File: config.mk
export PLATFORM = ihp-sg13g2
export DESIGN_NAME = regfile_dumper
export DESIGN_NICKNAME = d
export VERILOG_FILES = /design/src/rtl/regfile_dump_pkg.sv /design/src/rtl/regfile_dumper.sv
export SDC_FILE = /design/constraint.sdc
export NUM_CORES = 1
export LEC_CHECK = 0
export BUFFER_PORTS_ARGS = -buffer_cell sg13g2_buf_1
export CELL_PAD_IN_SITES_DETAIL_PLACEMENT = 1
export CELL_PAD_IN_SITES_GLOBAL_PLACEMENT = 1
export CORE_ASPECT_RATIO = 1.4
export CORE_MARGIN = 18
export CORE_UTILIZATION = 40
export CTS_BUF_LIST = sg13g2_buf_16
export CTS_CLUSTER_SIZE = 6
export DETAILED_ROUTE_END_ITERATION = 7
export PLACE_DENSITY_LB_ADDON = 0.1
export SETUP_SLACK_MARGIN = 0.2
export SLEW_MARGIN = 5
export SYNTH_ARGS = -nofsm -noshare
export SYNTH_HDL_FRONTEND = slang
export SYNTH_SLANG_ARGS = --single-unit
File: constraint.sdc
create_clock -name clk -period 2.55 [get_ports clk]
set_clock_uncertainty 0.2 [all_clocks]
set_input_delay 0.765 -clock clk [delete_from_list [all_inputs] [get_ports clk]]
set_output_delay 0.765 -clock clk [all_outputs]
set_load 0.01 [all_outputs]
File: src/rtl/regfile_dump_pkg.sv
// Shared types and constants for the register-file dump sequencer.
package regfile_dump_pkg;

  localparam int WIDTH    = 32;
  localparam int REGNUM_W = 5;

  typedef enum logic [1:0] {
    IDLE  = 2'd0,
    LOAD  = 2'd1,
    SEND  = 2'd2,
    CKSUM = 2'd3
  } state_e;

  // Register numbers wrap 31 -> 0.
  function automatic logic [REGNUM_W-1:0] next_reg(input logic [REGNUM_W-1:0] n);
    return n + 1'b1;
  endfunction

endpackage

File: src/rtl/regfile_dumper.sv
// Walks a wrapping range of register numbers through one register-file read port and
// streams the values over valid/ready. REGFILE_DUMP_CHECKSUM_EN appends an XOR checksum word.
module regfile_dumper
  import regfile_dump_pkg::*;
#(
  parameter int WIDTH    = regfile_dump_pkg::WIDTH,
  parameter int REGNUM_W = regfile_dump_pkg::REGNUM_W
) (
  input  logic                clk,
  input  logic                reset,
  input  logic                start,
  input  logic [REGNUM_W-1:0] first_reg,
  input  logic [REGNUM_W-1:0] last_reg,
  output logic [REGNUM_W-1:0] rd_regnum,
  input  logic [WIDTH-1:0]    rd_data,
  output logic                out_valid,
  input  logic                out_ready,
  output logic [WIDTH-1:0]    out_data,
  output logic [REGNUM_W-1:0] out_regnum,
  output logic                out_last,
  output logic                busy,
  output logic                done
);

  state_e              state_q, state_d;
  logic [REGNUM_W-1:0] ptr_q, ptr_d;
  logic [REGNUM_W-1:0] last_q, last_d;
  logic [REGNUM_W-1:0] out_regnum_q, out_regnum_d;
  logic [WIDTH-1:0]    out_data_q, out_data_d;
  logic                out_last_q, out_last_d;
  logic                done_q, done_d;
  logic [REGNUM_W-1:0] ptr_nxt;
`ifdef REGFILE_DUMP_CHECKSUM_EN
  logic [WIDTH-1:0]    acc_q, acc_d;
`endif

  assign ptr_nxt = next_reg(ptr_q);

  always_comb begin
    state_d      = state_q;
    ptr_d        = ptr_q;
    last_d       = last_q;
    out_data_d   = out_data_q;
    out_regnum_d = out_regnum_q;
    out_last_d   = out_last_q;
    done_d       = 1'b0;
    rd_regnum    = ptr_q;
    out_valid    = 1'b0;
`ifdef REGFILE_DUMP_CHECKSUM_EN
    acc_d        = acc_q;
`endif
    case (state_q)
      IDLE: begin
        if (start) begin
          ptr_d   = first_reg;
          last_d  = last_reg;
          state_d = LOAD;
`ifdef REGFILE_DUMP_CHECKSUM_EN
          acc_d   = '0;
`endif
        end
      end
      LOAD: begin
        out_data_d   = rd_data;
        out_regnum_d = ptr_q;
`ifdef REGFILE_DUMP_CHECKSUM_EN
        out_last_d   = 1'b0;
`else
        out_last_d   = (ptr_q == last_q);
`endif
        state_d      = SEND;
      end
      SEND: begin
        out_valid = 1'b1;
        // Address the next register now so its value is ready at the handshake edge.
        rd_regnum = ptr_nxt;
        if (out_ready) begin
`ifdef REGFILE_DUMP_CHECKSUM_EN
          acc_d = acc_q ^ out_data_q;
`endif
          if (ptr_q != last_q) begin
            out_data_d   = rd_data;
            out_regnum_d = ptr_nxt;
            ptr_d        = ptr_nxt;
`ifdef REGFILE_DUMP_CHECKSUM_EN
            out_last_d   = 1'b0;
`else
            out_last_d   = (ptr_nxt == last_q);
`endif
          end else begin
`ifdef REGFILE_DUMP_CHECKSUM_EN
            state_d      = CKSUM;
            out_data_d   = acc_q ^ out_data_q;
            out_regnum_d = last_q;
            out_last_d   = 1'b1;
`else
            state_d      = IDLE;
            done_d       = 1'b1;
`endif
          end
        end
      end
      CKSUM: begin
`ifdef REGFILE_DUMP_CHECKSUM_EN
        out_valid = 1'b1;
        if (out_ready) begin
          state_d = IDLE;
          done_d  = 1'b1;
        end
`else
        state_d = IDLE;
`endif
      end
      default: state_d = IDLE;
    endcase
  end

  always_ff @(posedge clk) begin
    if (reset) begin
      state_q      <= IDLE;
      ptr_q        <= '0;
      last_q       <= '0;
      out_data_q   <= '0;
      out_regnum_q <= '0;
      out_last_q   <= 1'b0;
      done_q       <= 1'b0;
`ifdef REGFILE_DUMP_CHECKSUM_EN
      acc_q        <= '0;
`endif
    end else begin
      state_q      <= state_d;
      ptr_q        <= ptr_d;
      last_q       <= last_d;
      out_data_q   <= out_data_d;
      out_regnum_q <= out_regnum_d;
      out_last_q   <= out_last_d;
      done_q       <= done_d;
`ifdef REGFILE_DUMP_CHECKSUM_EN
      acc_q        <= acc_d;
`endif
    end
  end

  assign out_data   = out_data_q;
  assign out_regnum = out_regnum_q;
  assign out_last   = out_last_q;
  assign busy       = (state_q != IDLE);
  assign done       = done_q;

endmodule

==> results of run 1 <==
through the flow:
step	power (W)	std cells
final	0.00217	442
after detailed placement	0.00141	428
after global placement	0.00141	428
after CTS	0.00218	442
after global routing	0.00224	442
after floorplan	0.00135	332
final timing paths:
path | startpoint | depth (start not counted) | to
setup / recovery | state_q[0] | 6 | rd_regnum[1]
setup reg to reg | state_q[0] | 9 | out_data[17]
hold reg to reg | out_data[12] | 2 | out_data[12]
hold / removal | out_data[12] | 2 | out_data[12]
final cells by class:
cell class                 instances  area, um2  share of cell area
tie                               51        370              0.0612
sequential                        51       2500               0.413
multi-input combinational        203       1870               0.308
clock buffer                       9        408              0.0674
timing repair buffer             114        831               0.137
clock inverter                     5       27.2             0.00450
inverter                           9       50.8             0.00839
power by group:
group | internal (W) | switching [W]
registers | 0.00116 | 0.0000233
clock network | 0.000519 | 0.000242
logic | 0.0000827 | 0.000141
logic make-up after synthesis:
| logic type | after synthesis |
|---|---|
| AND/OR/NAND/NOR | 129 |
| AO/OA/AOI/OAI | 63 |
| flip-flops | 51 |
| buffers and inverters | 27 |
| XOR/XNOR | 11 |
| other | 1 |
critical path, delay by kind of cell, from the launching register on:
family | cells | cell delay, ps
simple gates | 2 | 290
xor+xnor | 1 | 120
buf+inv | 3 | 430
flops | 1 | 190
layer usage:
layer   share of wire  GRT usage  routed length [um]  vias up
Metal5              0          0                   0        -
Metal4         0.0057          0                  60        0
Metal3           0.41      0.101                4360       10
Metal2           0.58      0.198                6090     1023
Metal1              -          -                   -     1234
cells in the final DEF (no fill, tap or decap), types with 6 or more instances in the layout:
cell / count
a21o_1: 6
a21oi_1: 41
buf_1: 112
buf_16: 9
dfrbpq_1: 51
inv_1: 13
nand2_1: 78
nor2_1: 17
nor3_2: 6
o21ai_1: 8
tiehi: 51
xnor2_1: 10
flip-flops by register name, indices dropped and copies added (netlist names):
register and count:
state_q 2, ptr_q 5, out_regnum 5, done 1
out_data 32, out_last 1, last_q 5
==> summary.txt, run 1 <==
Status
  • Status: finished, final reports clean

Layout
  • Post-route design area: around 6100 um2
  • Fill cells: a little over 800
  • ANT cells: 0
  • Final net count: 485
  • Post-Route Utilization: 0.532
  • Share of cells above drive strength 1: 0.0679
  • Area Growth Syn to Fin: 29.0%

Place
  • Pre-CTS setup slack: roughly 500 ps
  • Post-DP HPWL: between 8000 and 9000 um
  • IO Port Bufs: approximately 90
  • GP Congestion: just over 0.5
  • Placed inst area: 5610 um2

Synth
  • Post-synthesis simple-gate area fraction: 0.227
  • Mux contribution to synthesized area: 0
  • Warnings, synthesis: 1
  • Register area share after synthesis: 0.532
  • Post-synthesis compound-gate area fraction: 0.135
  • Synthesis-stage register bit count: around 50
  • Xor and xnor area share after synthesis: 0.0340
  • Area contributors post-synth: dfrbpq_1 53%, nand2_1 12%, a21oi_1 7.9%
  • Mapped Avg Cell Area: about 17 um2
  • Synth Instances: between 200 and 300
  • Cell with the most instances after synthesis: nand2_1
  • Largest family of logic cells by synthesized area: simple AND/OR/NAND/NOR gates
  • Share of Yosys cell area claimed by the top area cell type: 0.532
  • Area leader, netlist: dfrbpq_1
  • Netlist cell types: 33
  • Top post-synthesis cells by count: 78 x nand2_1, 51 x dfrbpq_1, 41 x a21oi_1, 17 x nor2_1, 10 x xnor2_1
  • Synthesized cell area: 4690 um2
  • Main synth FF type: dfrbpq_1

Pwr
  • Leakage: around 310 nW
  • VDD IR-drop max: a little under 4 mV
  • Pwr per Cell Area: between 300 and 400 nW/um2

CTS
  • Post-CTS Setup Inserts: 0
  • Hold Buf Count CTS: 0
  • TritonCTS buffer count: 9
  • CTS sink cnt: 51
  • Worst-path clk slew: approximately 20 ps
  • CTS H-tree lvls: 3
  • Root Buffer: buf_16
  • CTS tree: built
  • Max clock buf depth: 2
  • CTS resizes: 0
  • Worst-skew pair later-pin latency: roughly 160 ps

GRT
  • GRT Total Usage: 0.0717
  • Total congestion overflow: 0
  • First-pass GRT wire length: ~16000 um
  • Pin count of the biggest net entering global routing: 9
  • Vias in the first global route: around 2500
  • Antenna violations before repair: 0

Drt
  • DR iter-0 viols: 92
  • Via count: 2267
  • WL/cell: roughly 24 um
  • Post-Route WL: 10500 um
  • Number of detailed-route iterations in the first pass: 4
  • Final ANT Viol Nets: 0
  • Vias/cell: between 5 and 6
  • # DRC: 0

Critical path
  • Max FO, Critical Path: 8
  • R2r setup slk: 660 ps
  • CP peak stage delay: around 190 ps
  • Crit. End Element: output pin
  • Top cell by count, worst path: buf_1
  • Worst path slowest cell: dfrbpq_1
  • Worst path cell trace: nand2b_2 > buf_1 > inv_2 > nand2_1 > xnor2_1 > buf_1
  • Startpoint types: flip-flop
  • Crit path DAT: 1190 ps
  • Worst Path Required: about 1600 ps
  • Crit Path Class: flip-flop to output pin

STA
  • Final setup margin: 392 ps
  • Hold Slack: 87.6 ps
  • Max-fanout violation count: 0
  • Max-slew violations: 0
  • Period utilization: 0.846
  • Setup TNS Final: 0 ps
  • Slew headroom: 0.897
  • Max frequency: approximately 460 MHz
  • RSZ-0062 raised after global routing: no
  • Worst-margin pin slew: 259 ps
  • Endpoints failing setup: 0
  • Final Hold Fails: 0
  • Tmin final: ~2200 ps

Floorplanning
  • Well tap count: 0
  • Starting Density: 0.413
  • Core area: between 10000 and 15000 um2
  • Die ar.: around 21000 um2
  • Die height: between 150 and 200 um
  • Die width: 128 um
  • I/O pin count: between 90 and 100
  • Row count: 33

Worst hold path
  • Worst hold path class: flip-flop to flip-flop

Flow run
  • Max-Cap Viols: 0
Note: power is estimated with default switching activity, not from simulation.
==> run 2, diff against run 1 <==
Clock period 2.55 ns to 2 ns, I/O delays scaled along.
==> run 2 against run 1 <==
Against the previous run: critical path depth up 9; count of clock-buffer cells in the layout unchanged; largest power group unchanged; critical endpoint is now out_last; setup slack worse by 190 ps; via count up 6.0%.
==> summary.txt, run 2 (synthesis gave the netlist of run 1 again) <==
Drt
  • Final ANT Viol Nets: 0
  • Metal2 wire length: ~6700 um
  • Number of detailed-route iterations in the first pass: 4
  • DR iter-0 viols: 90
  • # DRC: 0
  • Via count: 2402
  • Metal4 Routed Length: around 220 um
  • DR top layer: Metal4
  • Vias/cell: approximately 5.1
  • WL/cell: between 20 and 25 um
  • Post-Route WL: approximately 11000 um
  • Metal3 WL: around 4400 um

STA
  • Setup TNS Final: 0 ps
  • Slew headroom: 0.910
  • Period utilization: 0.900
  • Max-fanout violation count: 0
  • Endpoints failing setup: 0
  • Worst-margin pin slew: between 200 and 250 ps
  • Max frequency: ~560 MHz
  • Max-slew violations: 0
  • Hold Slack: ~87 ps
  • RSZ-0062 raised after global routing: yes
  • Final Hold Fails: 0
  • Tmin final: around 1800 ps

Layout
  • Largest register FFs: 32
  • ANT cells: 0
  • Share of cells above drive strength 1: 0.111
  • Most common cell after layout, fill and taps aside: buf_1
  • Area Growth Syn to Fin: 34.8%
  • Fin cells: 470
  • Most frequent cells in the layout: 127 x buf_1, 76 x nand2_1, 51 x tiehi
  • Final net count: 513

GRT
  • Total congestion overflow: 0
  • Pin count of the biggest net entering global routing: 9
  • First-pass GRT wire length: 17100 um
  • GRT Total Usage: 0.0753
  • Antenna violations before repair: 0
  • Vias in the first global route: ~2600

Critical path
  • Kind of cell adding the most delay to the critical path: buffers and inverters
  • Top cell by count, worst path: buf_1
  • Worst Path Required: roughly 1800 ps
  • CP peak stage delay: between 150 and 200 ps
  • Startpoint types: flip-flop
  • Crit path DAT: between 1500 and 2000 ps
  • Worst path cell trace: nand2b_2 > nor3_2 > xnor2_1 > buf_1 > buf_1 > buf_1 > buf_1 > buf_1 > buf_1 > buf_1 > buf_1 > buf_2 > o21ai_1 > a221oi_1 > a21o_1
  • Max FO, Critical Path: 3
  • Worst path slowest cell: dfrbpq_2
  • Crit Path Class: flip-flop to flip-flop
  • CP bufs+invs: 9
  • Crit. End Element: flip-flop

Floorplanning
  • Die height: 164 um
  • Die width: about 130 um
  • Core area: between 10000 and 15000 um2
  • Well tap count: 0
  • Die ar.: approximately 21000 um2
  • Row count: 33
  • I/O pin count: between 90 and 100
  • Starting Density: 0.413

CTS
  • Worst-skew pair later-pin latency: approximately 160 ps
  • Worst-path clk slew: 20 ps
  • TritonCTS buffer count: 9
  • Hold Buf Count CTS: 0
  • Max clock buf depth: 2
  • Root Buffer: buf_16
  • CTS tree: built
  • CTS sink cnt: just over 50
  • CTS H-tree lvls: 3

Status
  • Status: finished, final reports clean

Place
  • Placed cells: ~430
  • IO Port Bufs: between 90 and 100
  • GP Congestion: just over 0.5
  • Post-DP HPWL: ~9000 um

Pwr
  • Leakage: around 300 nW
  • Pwr per Cell Area: around 440 nW/um2
  • VDD IR-drop max: around 3.2 mV

Worst hold path
  • Worst hold path class: flip-flop to flip-flop

Flow run
  • Max-Cap Viols: 0
## run 2: what timing repair did
item                                    4_1_cts  5_1_grt
resized for setup                            12       10
setup buffers                                15        8
pin swaps                                     6        8
endpoints found under the setup margin        4       41
cloned                                        0        0
## run 2: cell type report
cell class	instances	area (um2)
clock inverters	5	27.2
fillers	814	5050
tie cells	51	370
inverters	9	58.1
multi-input cells	203	1880
flip-flops and latches	51	2510
repair buffers	142	1080
clock buffers	9	408
## run 2: final timing paths
path	from	endpoint	slack [ps]	cells after the start
worst max-delay path	state_q[0]	out_last	200	15
worst min-delay path	out_data[6]	out_data[6]	90	2
worst max register to register	state_q[0]	out_last	200	15
worst min register to register	out_data[6]	out_data[6]	90	2
## run 2: power breakdown
| part | switching [W] | total (W) | internal, W |
|---|---|---|---|
| clock network | 0.000307 | 0.000968 | 0.000661 |
| logic | 0.000192 | 0.000317 | 0.000125 |
| registers | 0.0000310 | 0.00151 | 0.00148 |
## run 2: worst reg2reg max path: stages (launching register included)
cell	delay, ps
dfrbpq_2	180
nand2b_2	130
nor3_2	120
xnor2_1	130
buf_1	100
buf_1	60
buf_1	60
buf_1	60
buf_1	60
buf_1	60
buf_1	70
buf_1	70
buf_2	80
o21ai_1	60
a221oi_1	100
a21o_1	140
## run 2: stage by stage
step                total power, W  utilization  setup WS, ps  cell area, um2
CTS                        0.00280        0.548           173            6240
finish                     0.00279        0.556           201            6330
detailed placement         0.00181        0.497           185            5650
global placement           0.00180        0.497           204            5650
global route               0.00290        0.556          65.1            6330
floorplan                  0.00172            -           459            5060
## run 2: layer usage
| layer | vias up | GRT usage |
|---|---|---|
| Metal5 | - | 0 |
| Metal4 | 0 | 0 |
| Metal3 | 41 | 0.104 |
| Metal2 | 1067 | 0.210 |
| Metal1 | 1294 | - |
==> run 3, diff against run 2 <==
Settings changed: CELL_PAD_IN_SITES_DETAIL_PLACEMENT 1 to 0, PLACE_DENSITY_LB_ADDON 0.1 to 0.05.
==> run 3 against run 2 <==
Against the previous run: maximum frequency is 2.1% higher; cell count decreased by 1.9%; power fell by 0.63%; cell area is 1.2% lower; utilization decreased by 0.69 points; routed wire length fell by 11%; highest routed layer unchanged.
==> summary.txt, run 3 (synthesis gave the netlist of run 1 again) <==
Drt
  • # DRC: 0
  • WL/cell: roughly 22 um
  • DR iter-0 viols: 80
  • Number of detailed-route iterations in the first pass: 4
  • Final ANT Viol Nets: 0
  • Post-Route WL: 10000 um
  • Via count: ~2300
  • Vias/cell: between 4 and 5

Layout
  • Most frequent cells in the layout: 122 x buf_1, 76 x nand2_1, 51 x tiehi
  • Largest register FFs: 32
  • Most common cell after layout, fill and taps aside: buf_1
  • ANT cells: 0
  • Post-Route Utilization: 0.549
  • Final net count: between 500 and 600
  • Share of cells above drive strength 1: 0.104
  • Area Growth Syn to Fin: 33.1%

Floorplanning
  • Die width: 128 um
  • Die ar.: 20900 um2
  • I/O pin count: a little over 90
  • Die height: about 160 um
  • Row count: 33
  • Core area: between 10000 and 15000 um2
  • Starting Density: 0.413
  • Well tap count: 0

Critical path
  • Startpoint types: flip-flop
  • Crit Path Class: flip-flop to output pin
  • Worst Path Required: 1200 ps
  • Worst Reg-to-Reg Cells: 8
  • Max FO, Critical Path: 5
  • Crit. End Element: output pin
  • Crit path DAT: 960 ps

STA
  • RSZ-0062 raised after global routing: yes
  • Period utilization: 0.881
  • Max-fanout violation count: 0
  • Setup TNS Final: 0 ps
  • Endpoints failing setup: 0
  • Max frequency: roughly 570 MHz
  • Hold Slack: 86.5 ps
  • Slew headroom: 0.914
  • Final setup margin: between 200 and 250 ps
  • Worst-margin pin slew: approximately 220 ps
  • Tmin final: between 1500 and 2000 ps
  • Final Hold Fails: 0
  • Max-slew violations: 0

CTS
  • CTS H-tree lvls: 3
  • CTS sink cnt: just over 50
  • Hold Buf Count CTS: 0
  • Root Buffer: buf_16
  • Worst-path clk slew: about 20 ps
  • TritonCTS buffer count: 9
  • Worst-skew pair later-pin latency: 160 ps
  • CTS tree: built
  • Max clock buf depth: 2

Worst hold path
  • Hold Path Cell Cnt: 2
  • Worst hold path class: flip-flop to flip-flop

Place
  • Post-DP HPWL: 7950 um
  • Pre-CTS setup slack: a little over 200 ps
  • IO Port Bufs: roughly 90
  • GP Congestion: between 0.5 and 0.6

GRT
  • Antenna violations before repair: 0
  • Pin count of the biggest net entering global routing: 9
  • GRT Total Usage: 0.0687
  • Total congestion overflow: 0
  • Vias in the first global route: 2432
  • First-pass GRT wire length: 15700 um

Pwr
  • Power Total: around 0.0028 W
  • Sw Share: 0.187
  • VDD IR-drop max: 2.52 mV
  • Leakage: around 340 nW
  • Pwr per Cell Area: 444 nW/um2
  • Cell-internal power: 0.00226 W
  • Net Sw Power: a little over 0.0005 W
  • Clk pwr share: 0.349
  • Combinational fraction of design power: 0.108
  • Seq pwr share: 0.543

Status
  • Status: finished, final reports clean

Flow run
  • Max-Cap Viols: 0
==> run 3: cell count changes in the layout (fill, tap and decap cells not counted) <==
cell	previous run	this run
buf_4	1	0
inv_1	11	13
dfrbpq_2	4	5
or2_2	1	2
dfrbpq_1	47	46
inv_2	2	0
or2_1	1	0
buf_1	127	122
buf_2	13	10
==> run 3: per-stage QoR <==
stage | std cells | cell area, um2
2_1_floorplan | 332 | 5060
3_3_place_gp | 433 | 5650
3_5_place_dp | 433 | 5650
4_1_cts | 455 | 6180
5_1_grt | 461 | 6250
6_report | 461 | 6250
==> run 3: power groups by stage <==
stage	sequential [W]	combinational [W]	clock, W
6_report	0.00151	0.000299	0.000970
5_1_grt	0.00151	0.000342	0.00102
4_1_cts	0.00151	0.000298	0.000986
3_5_place_dp	0.00152	0.000286	0
3_3_place_gp	0.00152	0.000283	0
2_1_floorplan	0.00152	0.000197	0
==> run 3: routing by layer <==
metal | GRT usage | routed length [um] | up-vias
Metal1 | - | - | 1280
Metal5 | 0 | 0 | -
Metal3 | 0.105 | 4390 | 16
Metal2 | 0.178 | 5560 | 978
Metal4 | 0 | 65 | 0
==> run 3: worst paths after layout <==
kind / startpoint / end / slack [ps]
setup / recovery: state_q[0] / rd_regnum[4] / 240
hold / removal: out_data[24] / out_data[24] / 90
setup reg to reg: ptr_q[4] / out_last / 390
hold reg to reg: out_data[24] / out_data[24] / 90
==> run 3: layout make-up <==
cell class	instances	area (um2)
fillers	682	5130
flip-flops and latches	51	2510
multi-input cells	203	1880
repair buffers	133	1000
clock buffers	9	408
tie cells	51	370
inverters	9	54.4
clock inverters	5	27.2
==> run 3: critical path, stage by stage (launching register included) <==
cell      delay, ps
dfrbpq_2        180
nand2b_2        150
buf_8           110
or2_2           140
xnor2_1         100
buf_2           110
==> run 3: what timing repair did <==
item,4_1_cts,5_1_grt
hold endpoints to repair,0,0
resized for setup,10,11
endpoints found under the setup margin,5,20
setup buffers,8,6
pin swaps,6,5
